==> src/rtl/eb_pkg.sv <==
// Shared definitions for the receive path: K28.5 comma codes, aligner states
// and the default symbol-pair width.
package eb_pkg;

    localparam int DEFAULT_DATA_WIDTH = 20;

    // 10-bit comma patterns as they appear in the window, bit 0 received first.
    localparam logic [9:0] COMMA_RDN = 10'b0011111010;
    localparam logic [9:0] COMMA_RDP = 10'b1100000101;

    typedef enum logic [1:0] {
        HUNT   = 2'd0,
        VERIFY = 2'd1,
        LOCKED = 2'd2
    } align_state_e;

    // Offsets never exceed 19, so one conditional subtract gives the symbol phase.
    function automatic logic [4:0] offset_mod10(input logic [4:0] off);
        return (off >= 5'd10) ? (off - 5'd10) : off;
    endfunction

endpackage

==> src/rtl/comma_detect.sv <==
// Combinational comma search over the two-word window; reports the lowest
// bit offset holding either K28.5 disparity pattern.
module comma_detect
    import eb_pkg::*;
#(
    parameter int DATA_WIDTH = DEFAULT_DATA_WIDTH
) (
    input  logic [2*DATA_WIDTH-1:0] window,
    output logic                    comma_found,
    output logic [4:0]              comma_offset
);

    // Scanning downwards lets the lowest matching offset overwrite the others.
    always_comb begin
        // NOTE: every output gets a default first so no path can infer a latch.
        comma_found  = 1'b0;
        comma_offset = '0;
        for (int k = DATA_WIDTH - 1; k >= 0; k--) begin
            if ((window[k +: 10] == COMMA_RDN) || (window[k +: 10] == COMMA_RDP)) begin
                comma_found  = 1'b1;
                comma_offset = 5'(k);
            end
        end
    end

endmodule

==> src/rtl/symbol_aligner.sv <==
// Comma-based symbol aligner: HUNT/VERIFY/LOCKED FSM plus barrel shifter.
// Optional relock statistics counter enabled by `define SYMBOL_ALIGNER_STATS_EN.
module symbol_aligner
    import eb_pkg::*;
#(
    parameter int DATA_WIDTH     = DEFAULT_DATA_WIDTH,
    parameter int COMMA_LOCK_CNT = 3
) (
    input  logic                  cdr_clk_i,
    input  logic                  cdr_arst_n_i,
    input  logic [DATA_WIDTH-1:0] raw_data_i,
    input  logic                  raw_vld_i,
    input  logic                  cfg_align_en_i,
    input  logic [3:0]            cfg_loss_thr_i,
    output logic [DATA_WIDTH-1:0] data_out_o,
    output logic                  data_vld_o,
    output logic                  lock_o,
    output logic [4:0]            align_offset_o,
    output logic                  realign_evt_pulse_o,
    output logic [15:0]           stat_cnt_realign_o
);

    localparam logic [1:0] ST_HUNT   = HUNT;
    localparam logic [1:0] ST_VERIFY = VERIFY;
    localparam logic [1:0] ST_LOCKED = LOCKED;

    localparam int               CNT_W    = (COMMA_LOCK_CNT < 2) ? 1 : $clog2(COMMA_LOCK_CNT + 1);
    localparam logic [CNT_W-1:0] LOCK_CNT = CNT_W'(COMMA_LOCK_CNT);
    localparam logic [CNT_W-1:0] CNT_MAX  = '1;

    logic [1:0]              state_q, state_d;
    logic [4:0]              offset_q, offset_d;
    logic [CNT_W-1:0]        cnt_q, cnt_d, cnt_inc;
    logic [3:0]              miss_q, miss_d, miss_inc, loss_thr;
    logic                    realign_d;

    logic [DATA_WIDTH-1:0]   prev_q;
    logic [DATA_WIDTH-1:0]   data_q;
    logic                    data_vld_q;
    logic                    lock_q;
    logic                    realign_q;

    logic [2*DATA_WIDTH-1:0] window;
    logic                    comma_found;
    logic [4:0]              comma_offset;
    logic                    comma_match;

    assign window = {raw_data_i, prev_q};

    comma_detect #(
        .DATA_WIDTH (DATA_WIDTH)
    ) u_comma_detect (
        .window       (window),
        .comma_found  (comma_found),
        .comma_offset (comma_offset)
    );

    assign comma_match = (offset_mod10(comma_offset) == offset_mod10(offset_q));
    assign cnt_inc     = (cnt_q == CNT_MAX) ? cnt_q : cnt_q + 1'b1;
    assign miss_inc    = (miss_q == 4'hF) ? miss_q : miss_q + 4'd1;
    assign loss_thr    = (cfg_loss_thr_i == 4'd0) ? 4'd1 : cfg_loss_thr_i;

    always_comb begin
        state_d   = state_q;
        offset_d  = offset_q;
        cnt_d     = cnt_q;
        miss_d    = miss_q;
        realign_d = 1'b0;

        if (!cfg_align_en_i) begin
            // Bypass overrides the FSM immediately, independent of raw_vld_i.
            state_d  = ST_HUNT;
            offset_d = '0;
            cnt_d    = '0;
            miss_d   = '0;
        end else if (raw_vld_i) begin
            case (state_q)
                ST_HUNT: begin
                    if (comma_found) begin
                        offset_d = comma_offset;
                        cnt_d    = CNT_W'(1);
                        state_d  = (COMMA_LOCK_CNT <= 1) ? ST_LOCKED : ST_VERIFY;
                    end
                end
                ST_VERIFY: begin
                    if (comma_found) begin
                        if (comma_match) begin
                            cnt_d = cnt_inc;
                            if (cnt_inc >= LOCK_CNT) begin
                                state_d = ST_LOCKED;
                                miss_d  = '0;
                            end
                        end else begin
                            offset_d = comma_offset;
                            cnt_d    = CNT_W'(1);
                        end
                    end
                end
                ST_LOCKED: begin
                    if (comma_found) begin
                        if (comma_match) begin
                            miss_d = '0;
                        end else if (miss_inc >= loss_thr) begin
                            state_d   = ST_HUNT;
                            miss_d    = '0;
                            cnt_d     = '0;
                            realign_d = 1'b1;
                        end else begin
                            miss_d = miss_inc;
                        end
                    end
                end
                default: begin
                    state_d = ST_HUNT;
                    cnt_d   = '0;
                    miss_d  = '0;
                end
            endcase
        end
    end

    always_ff @(posedge cdr_clk_i or negedge cdr_arst_n_i) begin
        if (!cdr_arst_n_i) begin
            state_q    <= ST_HUNT;
            offset_q   <= '0;
            cnt_q      <= '0;
            miss_q     <= '0;
            prev_q     <= '0;
            data_q     <= '0;
            data_vld_q <= 1'b0;
            lock_q     <= 1'b0;
            realign_q  <= 1'b0;
        end else begin
            // NOTE: sequential state uses non-blocking assignments so every flop
            // samples pre-edge values regardless of statement order.
            state_q   <= state_d;
            offset_q  <= offset_d;
            cnt_q     <= cnt_d;
            miss_q    <= miss_d;
            lock_q    <= (state_d == ST_LOCKED);
            realign_q <= realign_d;

            if (raw_vld_i) begin
                prev_q <= raw_data_i;
            end

            if (!cfg_align_en_i) begin
                data_vld_q <= raw_vld_i;
                if (raw_vld_i) begin
                    data_q <= prev_q;
                end
            end else begin
                data_vld_q <= raw_vld_i && (state_q == ST_LOCKED);
                if (raw_vld_i && (state_q == ST_LOCKED)) begin
                    data_q <= window[offset_q +: DATA_WIDTH];
                end
            end
        end
    end

`ifdef SYMBOL_ALIGNER_STATS_EN
    logic [15:0] stat_q;

    always_ff @(posedge cdr_clk_i or negedge cdr_arst_n_i) begin
        if (!cdr_arst_n_i) begin
            stat_q <= '0;
        end else if (realign_d) begin
            stat_q <= stat_q + 16'd1;
        end
    end

    assign stat_cnt_realign_o = stat_q;
`else
    assign stat_cnt_realign_o = '0;
`endif

    assign data_out_o          = data_q;
    assign data_vld_o          = data_vld_q;
    assign lock_o              = lock_q;
    assign align_offset_o      = offset_q;
    assign realign_evt_pulse_o = realign_q;

endmodule

==> config.mk <==
export PLATFORM = asap7
export DESIGN_NAME = symbol_aligner
export DESIGN_NICKNAME = d
export VERILOG_FILES = /design/src/rtl/eb_pkg.sv /design/src/rtl/comma_detect.sv /design/src/rtl/symbol_aligner.sv
export SDC_FILE = /design/constraint.sdc
export NUM_CORES = 1
export LEC_CHECK = 0
export BUFFER_PORTS_ARGS = -buffer_cell BUFx2_ASAP7_75t_R
export CORE_UTILIZATION = 35
export CORNER = TC
export CTS_CLUSTER_DIAMETER = 40
export DETAILED_ROUTE_END_ITERATION = 6
export PLACE_DENSITY = 0.59
export SETUP_SLACK_MARGIN = 10.0
export SLEW_MARGIN = 30
export SYNTH_ARGS = -nofsm -noshare
export SYNTH_HDL_FRONTEND = slang
export SYNTH_HIERARCHICAL = 1
export SYNTH_MINIMUM_KEEP_SIZE = 0
export SYNTH_SLANG_ARGS = --single-unit
==> constraint.sdc <==
# times in ps, capacitances in fF
create_clock -name cdr_clk_i -period 1080 [get_ports cdr_clk_i]
set_clock_uncertainty 5 [all_clocks]
set_input_delay 108 -clock cdr_clk_i [delete_from_list [all_inputs] [get_ports cdr_clk_i]]
set_output_delay 108 -clock cdr_clk_i [all_outputs]
set_load 5 [all_outputs]
======== Word-level counts from Yosys, hierarchy flattened ========
Index checks and enable logic that the tools add are counted.
Widths: inputs -> output; s select.
operators by class
  $lt $le $gt $ge ......................... 4
  mux-type cells .......................... 89
  shift-type cells ........................ 1
  add/subtract/negate cells ............... 4
  equality and inequality tests ........... 58
  reduce and logical (&&, ||, !) cells .... 28
operators by type and width
  cell                  count
  $eq 10x10->1 const B  20
  $eq 10x8->1 const B   20
  $mux 5                27
  $mux 20               3
  $mux 4                10
  $shiftx 40x6->20      1
  $mux 2                18
  $mux 1                27
  $ne 3x3->1 const B    8
  $logic_or 1x1->1      20
  $pmux 2 s3            2
  $pmux 4 s3            1
  $reduce_and 6->1      2
  $ge 5x4->1 const B    2
  $pmux 5 s2            1
  $sub 5x4->5 const B   2
  $eq 2x2->1 const B    3
  $eq 5x5->1            1
  $reduce_and 5->1      1
  $add 4x1->4 const B   1
  $eq 4x4->1 const B    1
  $ge 4x4->1            1
  $logic_not 4->1       1
  $ne 2x2->1 const B    2
  other kinds (9)       9
storage, ports and cells
  output and inout bits ................... 44
  register bits after elaboration ......... 56
  input bits .............................. 28
  word-level logic and storage cells ...... 193

======== Longest topological paths before layout ========
  word-level depth ........................ 31
  depth in mapped cells ................... 18

======== Hierarchy ========
Netlist, hierarchy kept.
by module, submodules not included
  module          instances  cells each  area each (µm²)
  symbol_aligner  1          735         85.555
  comma_detect    1          186         16.986

======== Worst setup path before layout ========
No wires, ideal clock.
  kind .................................... in2reg
  start point ............................. input port raw_data_i[3]
  end point ............................... register miss_q[3]
  stages on the path ...................... 16
  setup slack ............................. 486.9 ps
  data arrival time ....................... 560.0 ps
  setup time .............................. 28.1 ps
  cells stage by stage .................... BUFx4f -> AND2x2 -> AO33x2 -> OR3x1 -> OR3x1 -> OA21x2 -> OA21x2 -> OA211x2 -> BUFx2 -> OA211x2 -> OR3x1 -> NAND3x1 -> NOR3x1 -> AND2x2 -> OR3x1 -> AOI22x1
between the ends
  longest elaborated chain between the ends .. 30
ends and longest elaborated chain
  what                                         line                   source
  from (decl)                                  symbol_aligner.sv:11   input logic [DATA_WIDTH-1:0] raw_data_i,
  $eq 10x8->1 or $eq 10x10->1 (tied branches)  comma_detect.sv:19     if ((window[k +: 10] == COMMA_RDN) || (window[k +: 10] == COMMA_RDP)) begin
  $logic_or 1x1->1                             comma_detect.sv:19
  $mux 5 (5 in a row)                          comma_detect.sv:19
  $mux 5 * (15 in a row)                       comma_detect.sv:19
  via comma_offset[1]                          symbol_aligner.sv:45   logic [4:0] comma_offset;
  $sub 5x4->5 or $ge 5x4->1 (tied branches)    eb_pkg.sv:19           return (off >= 5'd10) ? (off - 5'd10) : off;
  $mux 5 *                                     eb_pkg.sv:19
  $eq 5x5->1 *                                 symbol_aligner.sv:58   assign comma_match = (offset_mod10(comma_offset) == offset_mod10(offset_q));
  $mux 4                                       symbol_aligner.sv:101  if (comma_match) begin
  $mux 4                                       symbol_aligner.sv:100  if (comma_found) begin
  $pmux 4 s3                                   symbol_aligner.sv:77   case (state_q)
  $mux 4                                       symbol_aligner.sv:76   end else if (raw_vld_i) begin
  $mux 4                                       symbol_aligner.sv:70   if (!cfg_align_en_i) begin
  to (signal assigned)                         symbol_aligner.sv:139  miss_q <= miss_d;
  to (decl)                                    symbol_aligner.sv:34   logic [3:0] miss_q, miss_d, miss_inc, loss_thr;
The timed path passes the listed nets; every way through them passes the cells marked *. The select of a mux whose other input is x is not followed.
A chain may end at the register's enable or synchronous reset.

======== Final worst setup path ========
  start point ............................. register prev_q[18]
  end point ............................... register miss_q[3]
between the ends
  longest elaborated chain between the ends .. 29
ends and longest elaborated chain
  what                                         line                   source
  from (decl)                                  symbol_aligner.sv:37   logic [DATA_WIDTH-1:0] prev_q;
  from (signal assigned)                       symbol_aligner.sv:144  prev_q <= raw_data_i;
  $eq 10x8->1 or $eq 10x10->1 (tied branches)  comma_detect.sv:19
  $logic_or 1x1->1                             comma_detect.sv:19
  $mux 5 (9 in a row)                          comma_detect.sv:19
  $mux 5 * (10 in a row)                       comma_detect.sv:19
  via comma_offset[1]                          symbol_aligner.sv:45
  $sub 5x4->5 or $ge 5x4->1 (tied branches)    eb_pkg.sv:19
  $mux 5 *                                     eb_pkg.sv:19
  $eq 5x5->1 *                                 symbol_aligner.sv:58
  $mux 4                                       symbol_aligner.sv:101
  $mux 4                                       symbol_aligner.sv:100
  $pmux 4 s3                                   symbol_aligner.sv:77
  $mux 4                                       symbol_aligner.sv:76
  $mux 4                                       symbol_aligner.sv:70
Marks and branches as above.

==> flow_summary.ini <==
[outcome]
status = completed

[pwr]
power_uw = 177.8
p_leak_nw = 83.85
peakVddDrop_mv = 0.5539
power_density_nw_per_um2 = 1648

[synthesis]
synth_commonest_cells = INVx1, OA211x2, AO21x1, OR3x1, NAND2x1
synth_cell_type_count = 43
synth_seq_cells = 56
syn_avg_cell_area_um2 = 0.1113
yosysTopAreaCell = DFFASRHQNx1
ys_top_cells_by_area = DFFASRHQNx1, OA211x2, AO21x1, OR3x1, NAND2x1
yosysWarnings = 33
synthesis.area_um2 = 102.5
syn_inst = 921
synth_top_area_share_pct = 20.70
synth_seq_area_share_pct = 20.70
yosys_most_used_dff = DFFASRHQNx1
synth_async_sr_flop_share_pct = 100.0
post-synth-top-count-cell = INVx1

[floorplanning]
io_pins = 72
dieArea_um2 = 365.4
rows = 63
initial_utilization_pct = 35.33
die_h_um = 19.12
fp.coreArea_um2 = 290.3
die_w_um = 19.12

[run]
maxCapViolations = 0

[routing]
first_pass_iters = 4
wirelength_um = 2724
vias = 8917
drt_iter0_drc = 314
via_per_inst = 8.106
ant_nets = 0
detail_route.wl_per_cell_um = 2.476
drcViolationCount = 0

[clock_network]
cts_root_buf = BUFx4
cts_max_level = 2
cts_tree = done
clock_latency_ps = 63
clkSinkCount = 56
path_clk_slew_ps = 33
cts.repair.resized = 0
hold_buffers = 0
cts_buffers = 5
clock_path_buffers = 2
cts_setup_buffers = 0

[worst_setup_path]
required_ps = 1120
worstSetupPathType = flip-flop to flip-flop
end_kind = flip-flop
crit_arrival_ps = 669
crit_path_max_fanout = 13
critPathLaunchType = flip-flop

[sta]
setup_tns_ps = 0
finalSetupViolCount = 0
timing.final.crit_share_pct = 58.30
worstMarginPinSlew_ps = 206.3
finalWorstSetupSlack_ps = 450.4
period_needed_ps = 629.6
rsz0062_at_grt = no
hold_viol_final = 0
timing.slew.headroom_pct = 35.53
fmax_ghz = 1.588
drv_slew = 0

[global_routing]
grtUsageTotal_pct = 8.764
grt_pass1_wl_um = 4105
overflow = 0
grt_pass1_vias = 7552
grt_max_degree = 88

[layout]
fillers = 1537
seqCellArea_um2 = 21.23
multi_input_comb_area_um2 = 68.66
num_antenna_cells = 0
area_delta_synth_final_pct = 5.233
finalNetCount = 1001
drive_gt1_share_pct = 31.62

[place]
place.gp.congestion = 0.5880
dpl_worst_slack_ps = 452.7
dp.final_hpwl_um = 2064
numPortBuffers = 55

[hold_path]
hp-class = flip-flop to flip-flop
metal layers:
metal  global-route usage [%]  up-vias  wire length [um]
M5                      1.428        2                44
M1                          -     3335                 -
M7                          0        -                 0
M4                      2.473       55               310
M2                      22.47     4887              1123
M3                      16.39      638              1244
M6                          0        0                 0
worst max-delay path, cell delays in order (launching register included):
cell and delay (ps):
DFFASRHQNx1 69, INVx1 66, INVx3 21, AND4x1 25, AO33x2 43, OR3x1 33
OR3x1 35, OA21x2 26, OA21x2 23, OA211x2 44, OA211x2 40, OR3x1 31
NAND3x1 23, NOR3x1 27, AND2x2 29, OR3x1 39, AOI22x1 19
final cells by class:
class	instances	share of cell area, %
sequential	56	19.67
timing repair buffer	64	4.621
clock buffer	6	0.6621
inverter	113	4.716
multi-input combinational	661	63.63
tap	126	3.405
tie	72	2.919
clock inverter	2	0.3783
metrics by stage:
step,cells,instance area [um^2],hold WS (ps),utilization (%)
finish,1100,107.9,50.31,37.18
global route,1100,107.9,52.67,37.18
CTS,1098,107.6,51.36,37.08
detailed placement,1090,106.5,52.83,36.69
global placement,1090,106.5,52.68,36.68
floorplan,991,105.6,50.08,-
sequential cells by signal (all words and copies together) (netlist names):
signal and flops:
align_offset_o 5, cnt_q 2, data_out_o 20, data_vld_o 1, lock_o 1, miss_q 4
prev_q 20, realign_evt_pulse_o 1, state_q 2
placed cells by master (no fill, tap or decap), types with 12 or more instances in the layout:
cell	count
TIELOx1	16
OR4x1	18
DFFASRHQNx1	56
OAI22x1	12
AND3x1	35
OA21x2	40
INVx1	104
OR3x1	77
AO21x1	89
AND4x1	27
OR2x2	20
NOR2x1	27
OA211x2	102
OAI21x1	23
TIEHIx1	56
AND2x2	40
BUFx2	54
NAND2x1	72
final timing paths:
path,startpoint,end,slack [ps],cells after the start
worst min register to register,data_out_o[17]$_DFFE_PN0P_,data_out_o[17]$_DFFE_PN0P_,50,1
max in group asynchronous,cdr_arst_n_i,prev_q[16]$_DFFE_PN0P_,961,1
min in group asynchronous,cdr_arst_n_i,data_out_o[13]$_DFFE_PN0P_,54,1
worst min-delay path,data_out_o[17]$_DFFE_PN0P_,data_out_o[17]$_DFFE_PN0P_,50,1
worst max-delay path,prev_q[18]$_DFFE_PN0P_,miss_q[3]$_DFFE_PN0P_,450,16
worst max register to register,prev_q[18]$_DFFE_PN0P_,miss_q[3]$_DFFE_PN0P_,450,16
cell families (layout without fill, tap and decap cells):
group,Yosys count,in the layout,synth area share [%]
and+or+nand+nor,340,340,30.87
AOI/OAI and AO/OA,319,319,35.77
buffers and inverters,202,185,12.26
DFF,56,56,20.70
other,2,72,0.08531
xor gates and xnor gates,2,2,0.3128
report_power, final:
part	leakage (nW)	switching [mW]	total (mW)	internal [mW]
logic	73.4	0.0506	0.0853	0.0346
registers	9.25	0.00516	0.0575	0.0523
clock network	1.15	0.0215	0.0350	0.0135
Power figures use the tool's default switching activity.
